$ cat src/rtl/demux_pkg.sv
// demux_pkg: shared slot encoding, error-counter width and clog2 helper
package demux_pkg;
  typedef enum logic {SLOT_EMPTY = 1'b0, SLOT_FULL = 1'b1} slot_state_e;
  localparam int ERR_CNT_W = 8;
  function automatic int clog2(input int v);
    int r;
    r = 0;
    for (int i = 0; i < 31; i++) if ((1 << i) < v) r = i + 1;
    return r;
  endfunction
endpackage

$ cat src/rtl/demux_slot.sv
// demux_slot: one-entry output register with EMPTY/FULL state and free/drain logic
module demux_slot
  import demux_pkg::*;
#(
  parameter int W = 8
) (
  input  logic         clock,
  input  logic         reset_,
  input  logic         wr,
  input  logic [W-1:0] wr_data,
  input  logic         ready,
  output logic         valid,
  output logic [W-1:0] data,
  output logic         free
);
  slot_state_e state_q, state_d;
  always_ff @(posedge clock or negedge reset_)
    if (!reset_) begin
      state_q <= SLOT_EMPTY;
      data    <= '0;
    end else begin
      state_q <= state_d;
      if (wr) data <= wr_data;
    end
  always_comb begin
    state_d = state_q;
    state_d = wr ? SLOT_FULL : (ready ? SLOT_EMPTY : state_q);
  end
  assign valid = state_q == SLOT_FULL;
  assign free  = state_q == SLOT_EMPTY || ready;
endmodule

$ cat src/rtl/demux_1ton_stream.sv
// demux_1ton_stream: 1-to-N valid/ready demultiplexer with broadcast and
// out-of-range drop counting
module demux_1ton_stream
  import demux_pkg::*;
#(
  parameter  int W     = 8,
  parameter  int N     = 16,
  localparam int SEL_W = (N > 1) ? clog2(N) : 1
) (
  input  logic                 clock,
  input  logic                 reset_,
  input  logic                 in_valid,
  output logic                 in_ready,
  input  logic [W-1:0]         in_data,
  input  logic [SEL_W-1:0]     in_sel,
  input  logic                 in_bcast,
  output logic [N-1:0]         out_valid,
  input  logic [N-1:0]         out_ready,
  output logic [N*W-1:0]       out_data,
  output logic                 err,
  output logic [ERR_CNT_W-1:0] err_count
);
  logic [N-1:0] sel_oh, free, wr;
  logic in_range, accept, drop;
  always_comb begin
    sel_oh = '0;
    for (int i = 0; i < N; i++) sel_oh[i] = 32'(in_sel) == 32'(i);
  end
  assign in_range = |sel_oh;
  // Out-of-range words are always consumed so they never stall the producer
  assign in_ready = in_bcast ? &free : (in_range ? |(sel_oh & free) : 1'b1);
  assign accept   = in_valid && in_ready;
  assign wr       = accept ? (in_bcast ? '1 : sel_oh) : '0;
  assign drop     = accept && !in_bcast && !in_range;
  for (genvar g = 0; g < N; g++) begin : g_slot
    demux_slot #(.W(W)) u_slot (
      .clock   (clock),
      .reset_  (reset_),
      .wr      (wr[g]),
      .wr_data (in_data),
      .ready   (out_ready[g]),
      .valid   (out_valid[g]),
      .data    (out_data[g*W +: W]),
      .free    (free[g])
    );
  end
  always_ff @(posedge clock or negedge reset_)
    if (!reset_) begin
      err       <= 1'b0;
      err_count <= '0;
    end else begin
      err <= drop;
      if (drop && err_count != '1) err_count <= err_count + 1'b1;
    end
endmodule

$ cat config.mk
export PLATFORM = ihp-sg13g2
export DESIGN_NAME = demux_1ton_stream
export DESIGN_NICKNAME = d
export VERILOG_FILES = /design/src/rtl/demux_pkg.sv /design/src/rtl/demux_slot.sv /design/src/rtl/demux_1ton_stream.sv
export SDC_FILE = /design/constraint.sdc
export NUM_CORES = 1
export LEC_CHECK = 0
export BUFFER_PORTS_ARGS = -buffer_cell sg13g2_buf_4
export CORE_MARGIN = 24
export CORE_UTILIZATION = 48
export CTS_BUF_LIST = sg13g2_buf_4
export DETAILED_ROUTE_END_ITERATION = 10
export PLACE_DENSITY = 0.79
export SYNTH_ARGS = -nofsm -noshare
export SYNTH_HDL_FRONTEND = slang
export SYNTH_HIERARCHICAL = 1
export SYNTH_SLANG_ARGS = --single-unit
export TNS_END_PERCENT = 10
$ cat constraint.sdc
create_clock -name clock -period 1.4 [get_ports clock]
set_clock_uncertainty 0.1 [all_clocks]
set_input_delay 0.07 -clock clock [delete_from_list [all_inputs] [get_ports clock]]
set_output_delay 0.07 -clock clock [all_outputs]
set_load 0.005 [all_outputs]
Word level (Yosys, flattened, before mapping)
Cells that the tools add are included.
{ "word_totals": {"word_cells": 146, "in_bits": 32, "ff_bits": 153, "out_inout_bits": 154} }
{ "classes": {"n_reduce_logical": 42, "n_eq_ne": 16, "add_sub_neg": 1, "bitwise_logic": 17, "muxes": 36} }
{ "op_table": {"columns": ["cell", "count"], "rows": [
  ["1-bit two-way mux", 34],
  ["4-bit equality test, second input constant", 8],
  ["16-bit two-way mux", 2],
  ["2-bit nonzero test", 16],
  ["16-bit OR reduction", 2],
  ["16-bit bitwise AND", 1],
  ["4-bit by 3-bit equality test with 1-bit output, second input constant", 4],
  ["1-bit logical OR", 16],
  ["1-bit NOT", 16],
  ["16-bit AND reduction", 1],
  ["8-bit by 1-bit adder with 8-bit output, second input constant", 1],
  ["4-bit by 2-bit equality test with 1-bit output, second input constant", 2],
  ["8-bit != test, second input constant", 1],
  ["4-bit by 1-bit equality test with 1-bit output, second input constant", 1],
  ["1-bit logical AND", 4],
  ["4-bit zero test", 1],
  ["1-bit zero test", 2]
]} }

Logic depth before layout (Yosys ltp)
Gate-level depths: netlist (run 1).
{ "logic_depth": {"depth_word": 10, "ltp_mapped": 10, "ltp_nobuf": 7} }

Hierarchy
Netlist (run 1), hierarchy kept.
{ "by_module_without_submodules": {"columns": ["mod", "cells_per_inst", "area_per_inst_um2", "seq_area_each_um2", "n_inst"], "rows": [
  ["demux_slot", 20, 649.6, 440.9, 16],
  ["demux_1ton_stream", 105, 1025.1, 0.0, 1]
]} }

Worst setup path after synthesis (run 1)
OpenSTA, ideal clock, no wires.
{ "synth_path": {"path_type": "register to register", "from": "register g_slot[6].u_slot.state_q", "to": "register g_slot[10].u_slot.data[0]", "setup_ns": 0.122, "slack_ns": -0.152, "path_stages_with_launch": 11, "required_ns": 1.178, "n_path_buf": 3, "arrival_ns": 1.330, "period_less_slack_ns": 1.552, "path_cell_list": "dfrbpq_1 nand2b_1 nand4_1 nor3_1 and4_1 buf_2 buf_2 o21ai_1 nor2_1 buf_16 mux2_1"} }
{ "synth_via": {"elab_chain_len": 8, "elab_cells_between_ends": 9, "classes_between": "mux (3); bitwise (2); reduce/logical (4)"} }
{ "synth_rtl": {"columns": ["item", "line_no", "text"], "rows": [
  ["start, declared", "demux_slot.sv:16", "slot_state_e state_q, state_d;"],
  ["start signal, assigned", "demux_slot.sv:22", "state_q <= state_d;"],
  ["1-bit NOT *", "demux_slot.sv:30", "assign free = state_q == SLOT_EMPTY || ready;"],
  ["1-bit logical OR *", "demux_slot.sv:30", null],
  ["net free[6]", "demux_1ton_stream.sv:23", "logic [N-1:0] sel_oh, free, wr;"],
  ["16-bit bitwise AND", "demux_1ton_stream.sv:31", "assign in_ready = in_bcast ? &free : (in_range ? |(sel_oh & free) : 1'b1);"],
  ["16-bit OR reduction", "demux_1ton_stream.sv:31", null],
  ["1-bit two-way mux", "demux_1ton_stream.sv:31", null],
  ["1-bit two-way mux *", "demux_1ton_stream.sv:31", null],
  ["1-bit logical AND *", "demux_1ton_stream.sv:32", "assign accept = in_valid && in_ready;"],
  ["16-bit two-way mux *", "demux_1ton_stream.sv:33", "assign wr = accept ? (in_bcast ? '1 : sel_oh) : '0;"],
  ["net wr[10]", "demux_1ton_stream.sv:23", null],
  ["end signal, assigned", "demux_slot.sv:23", "if (wr) data <= wr_data;"],
  ["end, declared", "demux_slot.sv:13", "output logic [W-1:0] data,"]
]} }
Mark *: on every way through the listed nets, which the timed path passes. The rest lies on a longest branch.
A chain may end at the register's enable or synchronous reset.

Final worst setup path (run 1)
{ "layout_path": {"from": "register g_slot[11].u_slot.state_q", "to": "output port in_ready"} }
{ "layout_via": {"elab_chain_len": 6, "elab_cells_between_ends": 7, "classes_between": "mux (2); bitwise (2); reduce/logical (3)"} }
{ "layout_rtl": {"columns": ["item", "line_no", "text"], "rows": [
  ["start, declared", "demux_slot.sv:16", null],
  ["start signal, assigned", "demux_slot.sv:22", null],
  ["1-bit NOT *", "demux_slot.sv:30", null],
  ["1-bit logical OR *", "demux_slot.sv:30", null],
  ["net free[11]", "demux_1ton_stream.sv:23", null],
  ["16-bit bitwise AND", "demux_1ton_stream.sv:31", null],
  ["16-bit OR reduction", "demux_1ton_stream.sv:31", null],
  ["1-bit two-way mux", "demux_1ton_stream.sv:31", null],
  ["1-bit two-way mux *", "demux_1ton_stream.sv:31", null],
  ["end, declared", "demux_1ton_stream.sv:13", "output logic in_ready,"]
]} }
Marks and branches as above.

==> summary.md, run 1 <==
| Metric | Value |
|---|---|
| HPWL Detailed | 21.95 mm |
| Failing checks | fanout limit, setup timing |
| Buf/Inv on CP | 3 |
| Setup crit end kind | output pin |
| CP arrival | 1.49 ns |
| RSZ-0062 raised after global routing | yes |
| Psw | 3.748 mW |
| Metal4 wire length | roughly 560 um |
| Metal3 WL | 12.32 mm |
| Final wirelength | 28.01 mm |
| Synth warnings | 19 |
| Multi-input gate area | between 3000 and 4000 sq um |
| Synth-to-Final Area Change | 37.52% |
| Cell family with most CP delay | buffers and inverters |
| Worst path slowest cell | dfrbpq_1 |
| Most frequent cells in the layout | buf_4 (228), dfrbpq_1 (143), mux2_1 (130) |
| Initial antenna violation count | 0 |
| Routed length on Metal2 | 15.07 mm |
| Layout Nets | 808 |
| Pwr Density | 1109 nW/um^2 |
| FP Rows | 40 |
| DR vias | 4507 |
| Synth cell types | 26 |
| Die outline area | 40900 sq um |
| Cell Int Power | roughly 14 mW |
| Port bufs | 176 |
| Combinational family with the most area after synthesis | multiplexers |
| Pleak | 618.9 nW |
| Root buffer cell | buf_4 |
| Register bit total from synthesis | around 140 |
| Outcome | finished, violations left |
| Core area | 23300 sq um |
| Skew-Pair Late Insertion Delay | 0.41 ns |
| Post-synthesis mux area share | 21.34% |
| Final setup vio count | 145 |
| GP Congestion | 0.5710 |
| Minimum clock period | about 1.7 ns |
| Main synth FF type | dfrbpq_1 |
| Post-route cell area | 15700 sq um |
| Rel. slew slack | 89.41% |
| Vias in the first global route | 4975 |
| Clk network pwr share | 13.7% |
| Clock slew at reported path FFs | ~0.050 ns |
| First-pass GRT wire length | 41.14 mm |
| Netlist Area Pre-Place | 11420 sq um |
| Max Slew Vio Count | 0 |
| Final hold violation count | 0 |
| CP startpoint kind | flop |
| GRT overflow | 0 |
| WP data required | approximately 1.2 ns |
| Wirelength per Cell | 35.45 um |
| Total negative setup slack | -29.00 ns |
| Sw Ratio | 21.53% |
| Most common cell after layout, fill and taps aside | buf_4 |
| CP Cell Sequence | nand2b_1 -> buf_2 -> mux2_1 -> a221oi_1 -> nor3_2 -> nor3_2 -> buf_8 -> a21oi_2 -> buf_8 |
| Worst hold path type | in -> reg |
| Crit-path max cell delay | 0.19 ns |
| Dpl ws | -0.1803 ns |
| Xor and xnor area share after synthesis | 0% |
| CTS tree | built |
| Compound-Gate Fraction of Synth Area | between 1.5 and 2% |
| # diodes | 0 |
| Tot Pwr | roughly 17 mW |
| Max cap viols | 0 |
| Die Span Y | 202.2 um |
| Final setup margin | -0.2561 ns |
| Placed Cells | around 690 |
| Max Fanout on Critical Path | 2 |
| Power share of the sequential group | 52.9% |
| Worst Hold Slack | 0.04759 ns |
| Post-route ant nets | 0 |
| Sequential area share after synthesis | 61.78% |
| Area after DPL | 14220 sq um |
| CTS Buf Count | 49 |
| FILL cells | 1033 |
| H-tree depth | 5 |
| Layout cell share with drive strength beyond 1 | 36.46% |
| # clock sinks | between 100 and 150 |
| Worst IR Drop VDD | 8.428 mV |
| Combinational group share of total power | approximately 33% |
| Simple-gate share of the synthesized area | 6.992% |
| CP Class | reg -> out |
| Drt drc | 0 |
| Syn Area/Cell | 26.87 sq um |
| Util after Layout | 67.40% |
| First DRT Iteration DRCs | 319 |
| Slew @ Worst Pin | 0.2656 ns |
| Fin crit share | 118.3% |
| # Taps | 0 |
| Clock Tree Buf Depth | 3 |
| Top Metal Used | Metal5 |
| Vias per std cell | between 5 and 6 |
| Register area | 7056 sq um |
| Drt pass-1 iters | 4 |
| Max-fanout violation count | 1 |
| Total track usage | 9.140% |
| Initial Util | 49.01% |
| Final std cells w/o fill | 790 |
| Io pins | 186 |
| Synth Instances | 425 |
| Max Fclk | 0.6038 GHz |
| Largest net degree at the start of global routing | 17 |
| Width of the die | 202.2 um |
==> worst paths after layout <==
check / start / to / slack (ns) / cells after the start
min in group asynchronous: reset_ / g_slot[12].u_slot/data[7] / 0.17 / 2
worst max register to register: g_slot[11].u_slot/valid / g_slot[2].u_slot/data[2] / -0.24 / 11
worst min-delay path: in_sel[3] / g_slot[15].u_slot/valid / 0.05 / 6
max in group asynchronous: reset_ / g_slot[13].u_slot/data[2] / 0.51 / 4
worst min register to register: g_slot[4].u_slot/data[5] / g_slot[4].u_slot/data[5] / 0.22 / 1
worst max-delay path: g_slot[11].u_slot/valid / in_ready / -0.26 / 9
==> worst reg2reg max path, stage delays in order, from the launching register on <==
cell	delay (ns)
dfrbpq_1	0.19
nand2b_1	0.08
buf_2	0.09
mux2_1	0.12
a221oi_1	0.19
nor3_2	0.07
nor3_2	0.11
buf_8	0.11
buf_2	0.13
nor2_1	0.08
buf_4	0.11
mux2_1	0.14
==> power groups by stage <==
stage               Clock [mW]  Combinational (mW)  Sequential (mW)
floorplan                    0                2.52             9.03
global placement             0                5.39             9.19
detailed placement           0                5.54             9.24
CTS                       2.41                5.77             9.22
global route              2.62                6.23             9.38
finish                    2.39                5.80             9.21
==> registers in the layout, summed over array words and instances, names as in the netlist <==
name / count
g_slot.u_slot/data: 128
g_slot.u_slot/valid: 16
==> cells by family after synthesis <==
kind of cell           Yosys count
other                            1
AOI/OAI and AO/OA               20
muxes                          133
DFF                            144
buffers and inverters           36
and+or+nand+nor                 91
==> timing repair <==
item | 4_1_cts | 5_1_grt
hold buffers | 27 | 0
gates cloned | 0 | 0
pin swaps | 9 | 12
setup endpoints to repair | 140 | 145
setup buffers | 10 | 3
gates resized for setup | 14 | 17
endpoints found under the hold margin | 80 | 0
==> routing by layer <==
| metal | GRT usage, % | vias to the layer above |
|---|---|---|
| Metal3 | 14.53 | 88 |
| Metal1 | - | 2289 |
| Metal5 | 0 | - |
| Metal4 | 0.01064 | 4 |
| Metal2 | 22.92 | 2126 |
==> layout make-up <==
cell class	count	area share [%]
timing repair buffer	325	26.92
clock inverter	16	0.5547
multi-input combinational	244	22.52
inverter	3	0.1156
sequential	144	44.94
clock buffer	49	4.530
tie	9	0.4160
==> synth_stat cells, drive strengths merged, types with 2 or more instances <==
library cell,n,area share [%]
o21ai,16,1.3
nand4,3,0.29
a21oi,3,0.24
buf,33,8.0
nand3,5,0.40
and4,2,0.25
or2,2,0.17
mux2,132,21
dfrbpq,144,62
nand2,4,0.25
nand2b,35,2.8
nor2,30,1.9
inv,3,0.14
nor3,7,0.62
No activity file was read; power rests on OpenSTA's default activity.
==> run 2: changes to the inputs <==
--- a/config.mk
+++ b/config.mk
@@ -11,6 +11,7 @@
 export CTS_BUF_LIST = sg13g2_buf_4
 export DETAILED_ROUTE_END_ITERATION = 10
 export PLACE_DENSITY = 0.79
+export RECOVER_POWER = 25
 export SYNTH_ARGS = -nofsm -noshare
 export SYNTH_HDL_FRONTEND = slang
 export SYNTH_HIERARCHICAL = 1
==> summary.md, run 2 (synthesized netlist as in run 1, its figures left out) <==
| Metric | Value |
|---|---|
| Path depth of the worst reg2reg path | 10 (was 11) |
| WP data required | 1.23 ns (about the same) |
| Outcome | finished, violations left (unchanged) |
| Crit-path max cell delay | 0.19 ns (about the same) |
| Io pins | 186 (unchanged) |
| Layout cell share with drive strength beyond 1 | 36.08% (was 36.46%) |
| CP arrival | 1.49 ns (about the same) |
| CP startpoint | g_slot[11].u_slot/valid (unchanged) |
| Most frequent cells in the layout | buf_4 (226), dfrbpq_1 (143), mux2_1 (130) (was buf_4 (228), dfrbpq_1 (143), mux2_1 (130)) |
| Die outline area | 40900 sq um (unchanged) |
| CP Cell Sequence | nand2b_1 -> buf_2 -> mux2_1 -> a221oi_1 -> nor3_2 -> nor3_2 -> buf_8 -> a21oi_2 -> buf_8 (unchanged) |
| Max Slew Vio Count | 0 (unchanged) |
| Worst hold path type | in -> reg (unchanged) |
| Util after Layout | 67.33% (was 67.40%) |
| Final hold violation count | 0 (unchanged) |
| Clock slew at reported path FFs | 0.05 ns (about the same) |
| Rel. slew slack | 89.32% (was 89.41%) |
| # Taps | 0 (unchanged) |
| Core area | 23300 sq um (unchanged) |
| Pwr Density | 1110 nW/um^2 (was 1109 nW/um^2) |
| RR Endpoint | g_slot[10].u_slot/data[4] (was g_slot[2].u_slot/data[2]) |
| Drt drc | 0 (unchanged) |
| Slew @ Worst Pin | 0.2678 ns (was 0.2656 ns) |
| Worst r2r src | g_slot[7].u_slot/valid (was g_slot[11].u_slot/valid) |
| CTS Buf Count | 49 (unchanged) |
| # clock sinks | 144 (unchanged) |
| Vias per std cell | 5.752 (was 5.705) |
| Most common cell after layout, fill and taps aside | buf_4 (unchanged) |
| CP Depth | 9 (unchanged) |
| Total track usage | 9.140% (unchanged) |
| HPWL Detailed | 21.95 mm (unchanged) |
| Width of the die | 202.2 um (unchanged) |
| Post-route ant nets | 0 (unchanged) |
| DR vias | 4544 (was 4507) |
| GP Congestion | 0.5710 (unchanged) |
| Port bufs | 176 (unchanged) |
| Buf/Inv on CP | 3 (unchanged) |
| Clock Tree Buf Depth | 3 (unchanged) |
| GRT overflow | 0 (unchanged) |
| Worst Setup EP | in_ready (unchanged) |
| Final std cells w/o fill | 790 (unchanged) |
| First-pass GRT wire length | 41.14 mm (unchanged) |
| Final setup margin | -0.2610 ns (was -0.2561 ns) |
| Cell family with most CP delay | buffers and inverters (unchanged) |
| Largest net degree at the start of global routing | 17 (unchanged) |
| Placed Cells | 686 (unchanged) |
| Failing checks | fanout limit, setup timing (unchanged) |
| CP Class | reg -> out (unchanged) |
| Worst path slowest cell | dfrbpq_1 (unchanged) |
| Worst IR Drop VDD | 8.439 mV (was 8.428 mV) |
| Total negative setup slack | -29.62 ns (was -29.00 ns) |
| First DRT Iteration DRCs | 346 (was 319) |
| Vias in the first global route | 4975 (unchanged) |
| Initial antenna violation count | 0 (unchanged) |
| RSZ-0062 raised after global routing | yes (unchanged) |
| FP Rows | 40 (unchanged) |
| # diodes | 0 (unchanged) |
| CTS tree | built (unchanged) |
| Max Fanout on Critical Path | 2 (unchanged) |
| Synth-to-Final Area Change | 37.37% (was 37.52%) |
| Max cap viols | 0 (unchanged) |
| Reg2Reg Setup Slack | -0.25 ns (was -0.24 ns) |
| Final wirelength | 27.99 mm (was 28.01 mm) |
| Skew-Pair Late Insertion Delay | 0.41 ns (about the same) |
| H-tree depth | 5 (unchanged) |
| Layout Nets | 808 (unchanged) |
| Drt pass-1 iters | 4 (unchanged) |
| Minimum clock period | 1.661 ns (was 1.656 ns) |
| Setup crit end kind | output pin (unchanged) |
| Max-fanout violation count | 1 (unchanged) |
| Dpl ws | -0.1803 ns (unchanged) |
| CP startpoint kind | flop (unchanged) |
| Initial Util | 49.01% (unchanged) |
| Wirelength per Cell | 35.43 um (was 35.45 um) |
| Max reg flops | 128 (unchanged) |
| Pleak | 619.1 nW (was 618.9 nW) |
| Root buffer cell | buf_4 (unchanged) |
| Largest register by flop count | g_slot.u_slot/data (unchanged) |
| Tot Pwr | 17.41 mW (about the same) |
| Max Fclk | 0.6020 GHz (was 0.6038 GHz) |
| Final setup vio count | 145 (unchanged) |
| Fin crit share | 118.6% (was 118.3%) |
| Die Span Y | 202.2 um (unchanged) |
-- run 2: through the flow --
stage,hold slack (ns),instance area [sq um]
6_report,0.04919,15690
5_1_grt,0.04833,15690
2_1_floorplan,0.06701,11540
4_1_cts,0.01954,15580
3_3_place_gp,0.1765,14220
3_5_place_dp,0.1770,14220
-- run 2: layout make-up --
class	count	area, sq um
flip-flops and latches	144	7056
multi-input cells	244	3536
inverters	3	18.14
repair buffers	325	4211
tie cells	9	65.32
fillers	1035	7611
clock buffers	49	711.2
clock inverters	16	87.09
-- run 2: worst min-delay path by stage --
stage / startpoint / to / slack (ns) / cells past startpoint
floorplan: reset_ / g_slot[0].u_slot/data[0] / 0.07 / 0
global placement: in_data[4] / g_slot[1].u_slot/data[4] / 0.18 / 2
detailed placement: in_data[4] / g_slot[1].u_slot/data[4] / 0.18 / 2
CTS: in_sel[3] / g_slot[15].u_slot/valid / 0.02 / 6
global route: in_sel[3] / g_slot[5].u_slot/valid / 0.05 / 6
finish: in_sel[3] / g_slot[15].u_slot/valid / 0.05 / 6
-- run 2: worst register-to-register path, stage by stage (launching register included) --
cell and delay [ns]:
dfrbpq_2 0.19, nand2b_2 0.05, buf_1 0.08, nand4_1 0.12
nor3_2 0.13, and4_2 0.23, buf_2 0.14, o21ai_1 0.12
nor2_2 0.10, buf_8 0.11, mux2_1 0.16
-- run 2: where the power goes --
| part | switching, mW | internal [mW] | total, mW |
|---|---|---|---|
| registers | 0.824 | 8.40 | 9.22 |
| clock network | 1.08 | 1.31 | 2.39 |
| logic | 1.85 | 3.95 | 5.80 |
-- run 2: routing by layer --
layer   GRT usage (%)  vias up  wire [um]
Metal5              0        -         13
Metal4        0.01064        6        587
Metal3          14.53      116      12350
Metal2          22.92     2134      15040
Metal1              -     2288          -
-- run 2: what timing repair did --
item                       in CTS  in global routing
setup endpoints to repair     140                145
hold buffers                   27                  0
setup buffers                  10                  3
pin swaps                       9                 12
hold endpoints to repair       80                  0
resized for setup              14                 17
==> run 3: changes to the inputs <==
--- a/config.mk
+++ b/config.mk
@@ -5,13 +5,13 @@
 export SDC_FILE = /design/constraint.sdc
 export NUM_CORES = 1
 export LEC_CHECK = 0
-export BUFFER_PORTS_ARGS = -buffer_cell sg13g2_buf_4
+export BUFFER_PORTS_ARGS = -buffer_cell sg13g2_buf_2
 export CORE_MARGIN = 24
 export CORE_UTILIZATION = 48
 export CTS_BUF_LIST = sg13g2_buf_4
 export DETAILED_ROUTE_END_ITERATION = 10
 export PLACE_DENSITY = 0.79
-export RECOVER_POWER = 25
+export RECOVER_POWER = 50
 export SYNTH_ARGS = -nofsm -noshare
 export SYNTH_HDL_FRONTEND = slang
 export SYNTH_HIERARCHICAL = 1
==> summary.md, run 3 (synthesized netlist as in run 1, its figures left out) <==
| Metric | Value |
|---|---|
| Post-route ant nets | 0 (unchanged) |
| GP Congestion | 0.5753 (was 0.5710) |
| Skew-Pair Late Insertion Delay | 0.39 ns (was 0.41 ns) |
| Vias per std cell | 5.788 (was 5.752) |
| First DRT Iteration DRCs | 264 (was 346) |
| GR Metal4 Demand/Resource | 0.1064% (was 0.01064%) |
| # clock sinks | 144 (unchanged) |
| Die outline area | 40900 sq um (unchanged) |
| FP Rows | 40 (unchanged) |
| Worst hold path type | in -> reg (unchanged) |
| Failing checks | fanout limit, setup timing (unchanged) |
| Clock slew at reported path FFs | 0.04 ns (was 0.05 ns) |
| Drt drc | 0 (unchanged) |
| Total track usage | 8.918% (was 9.140%) |
| Wirelength per Cell | 34.80 um (was 35.43 um) |
| CTS Buf Count | 49 (unchanged) |
| Worst IR Drop VDD | 9.046 mV (was 8.439 mV) |
| GRT overflow | 0 (unchanged) |
| Max Fclk | 0.6046 GHz (was 0.6020 GHz) |
| Max Fanout on Critical Path | 2 (unchanged) |
| Metal2 usage | 22.89% (was 22.92%) |
| Fin crit share | 118.1% (was 118.6%) |
| Slew @ Worst Pin | 0.2954 ns (was 0.2678 ns) |
| CP Class | reg -> out (unchanged) |
| # Taps | 0 (unchanged) |
| Final wirelength | 27.73 mm (was 27.99 mm) |
| Most frequent cells in the layout | buf_2 (156), dfrbpq_1 (142), buf_1 (131) (was buf_4 (226), dfrbpq_1 (143), mux2_1 (130)) |
| Multi-input gate area | 3505 sq um (was 3536 sq um) |
| Max reg flops | 128 (unchanged) |
| WP data required | 1.23 ns (about the same) |
| Vias in the first global route | 4891 (was 4975) |
| Initial Util | 49.01% (unchanged) |
| Layout cell share with drive strength beyond 1 | 31.62% (was 36.08%) |
| CP arrival | 1.48 ns (was 1.49 ns) |
| Synth-to-Final Area Change | 28.57% (was 37.37%) |
| Largest net degree at the start of global routing | 17 (unchanged) |
| DR vias | 4613 (was 4544) |
| HPWL Detailed | 21.31 mm (was 21.95 mm) |
| Root buffer cell | buf_4 (unchanged) |
| Most common cell after layout, fill and taps aside | buf_2 (was buf_4) |
| Final setup margin | -0.2540 ns (was -0.2610 ns) |
| Top Usage Layer GRT | Metal2 (unchanged) |
| # diodes | 0 (unchanged) |
| Io pins | 186 (unchanged) |
| CTS tree | built (unchanged) |
| Worst Hold Slack | 0.03236 ns (was 0.04919 ns) |
| Core area | 23300 sq um (unchanged) |
| Max-fanout violation count | 1 (unchanged) |
| Die Span Y | 202.2 um (unchanged) |
| Max Slew Vio Count | 0 (unchanged) |
| H-tree depth | 5 (unchanged) |
| Final setup vio count | 145 (unchanged) |
| First-pass GRT wire length | 39.97 mm (was 41.14 mm) |
| Rel. slew slack | 88.22% (was 89.32%) |
| Initial antenna violation count | 0 (unchanged) |
| Metal3 WL | 12.10 mm (was 12.35 mm) |
| Pleak | 657.9 nW (was 619.1 nW) |
| Drt pass-1 iters | 4 (unchanged) |
| Minimum clock period | 1.654 ns (was 1.661 ns) |
| Largest register by flop count | g_slot.u_slot/data (unchanged) |
| Total negative setup slack | -28.53 ns (was -29.62 ns) |
| Port bufs | 176 (unchanged) |
| Clock Tree Buf Depth | 3 (unchanged) |
| Width of the die | 202.2 um (unchanged) |
| Max cap viols | 0 (unchanged) |
| Final std cells w/o fill | 797 (was 790) |
| Setup crit end kind | output pin (unchanged) |
| CP startpoint kind | flop (unchanged) |
| Routed length on Metal2 | 14.60 mm (was 15.04 mm) |
| Placed Cells | 683 (was 686) |
| Outcome | finished, violations left (unchanged) |
| Layout Nets | 815 (was 808) |
| Metal4 wire length | 988 um (was 587 um) |
| Pwr Density | 1108 nW/um^2 (was 1110 nW/um^2) |
| FILL cells | 1095 (was 1035) |
| Final hold violation count | 0 (unchanged) |
| Grt Metal3 use | 13.69% (was 14.53%) |
| Register area | 7058 sq um (was 7056 sq um) |
| RSZ-0062 raised after global routing | yes (unchanged) |
| Util after Layout | 63.01% (was 67.33%) |
## run 3: final cells by class
| cell class | count | share of cell area, % |
|---|---|---|
| clock buffer | 49 | 4.845 |
| clock inverter | 16 | 0.5933 |
| inverter | 3 | 0.1112 |
| multi-input combinational | 244 | 23.88 |
| sequential | 144 | 48.08 |
| tie | 9 | 0.4449 |
| timing repair buffer | 332 | 22.05 |
## run 3: repair_timing
action / CTS / global route
hold endpoints to repair: 53 / 10
setup endpoints to repair: 143 / 145
gates resized for setup: 6 / 16
hold buffers: 22 / 3
setup buffers: 21 / 4
pin swaps: 2 / 6
## run 3: worst paths after layout
check | to | cells after the start | slack (ns) | startpoint
worst max-delay path | in_ready | 9 | -0.25 | g_slot[11].u_slot/valid
worst max register to register | g_slot[1].u_slot/data[6] | 12 | -0.25 | g_slot[11].u_slot/valid
min in group asynchronous | g_slot[2].u_slot/data[2] | 3 | 0.47 | reset_
max in group asynchronous | g_slot[14].u_slot/data[1] | 4 | 0.36 | reset_
worst min register to register | g_slot[4].u_slot/data[7] | 1 | 0.21 | g_slot[4].u_slot/data[7]
worst min-delay path | g_slot[3].u_slot/data[2] | 3 | 0.03 | in_data[2]
## run 3: routing by layer
metal   vias up  share of wire, %
Metal1     2311                 -
Metal2     2172                53
Metal3      128                44
Metal4        2               3.6
Metal5        -              0.13
## run 3: per-stage QoR
step | area [sq um] | power [mW] | setup WS, ns
floorplan | 11540 | 11.55 | -0.03194
global placement | 13250 | 13.61 | -0.1826
detailed placement | 13250 | 13.76 | -0.2091
CTS | 14580 | 16.36 | -0.2737
global route | 14680 | 17.07 | -0.3605
finish | 14680 | 16.27 | -0.2540
## run 3: critical path: stages (launching register included)
cell and delay (ns):
dfrbpq_2 0.19, nand2b_1 0.08, buf_2 0.09, mux2_1 0.13, a221oi_1 0.19, nor3_2 0.07, nor3_2 0.10, buf_2 0.11
a21oi_2 0.04, buf_2 0.09
## run 3: where the power goes
part	internal, mW	switching (mW)
Sequential	8.39	0.703
Clock	1.31	1.09
Combinational	2.98	1.79
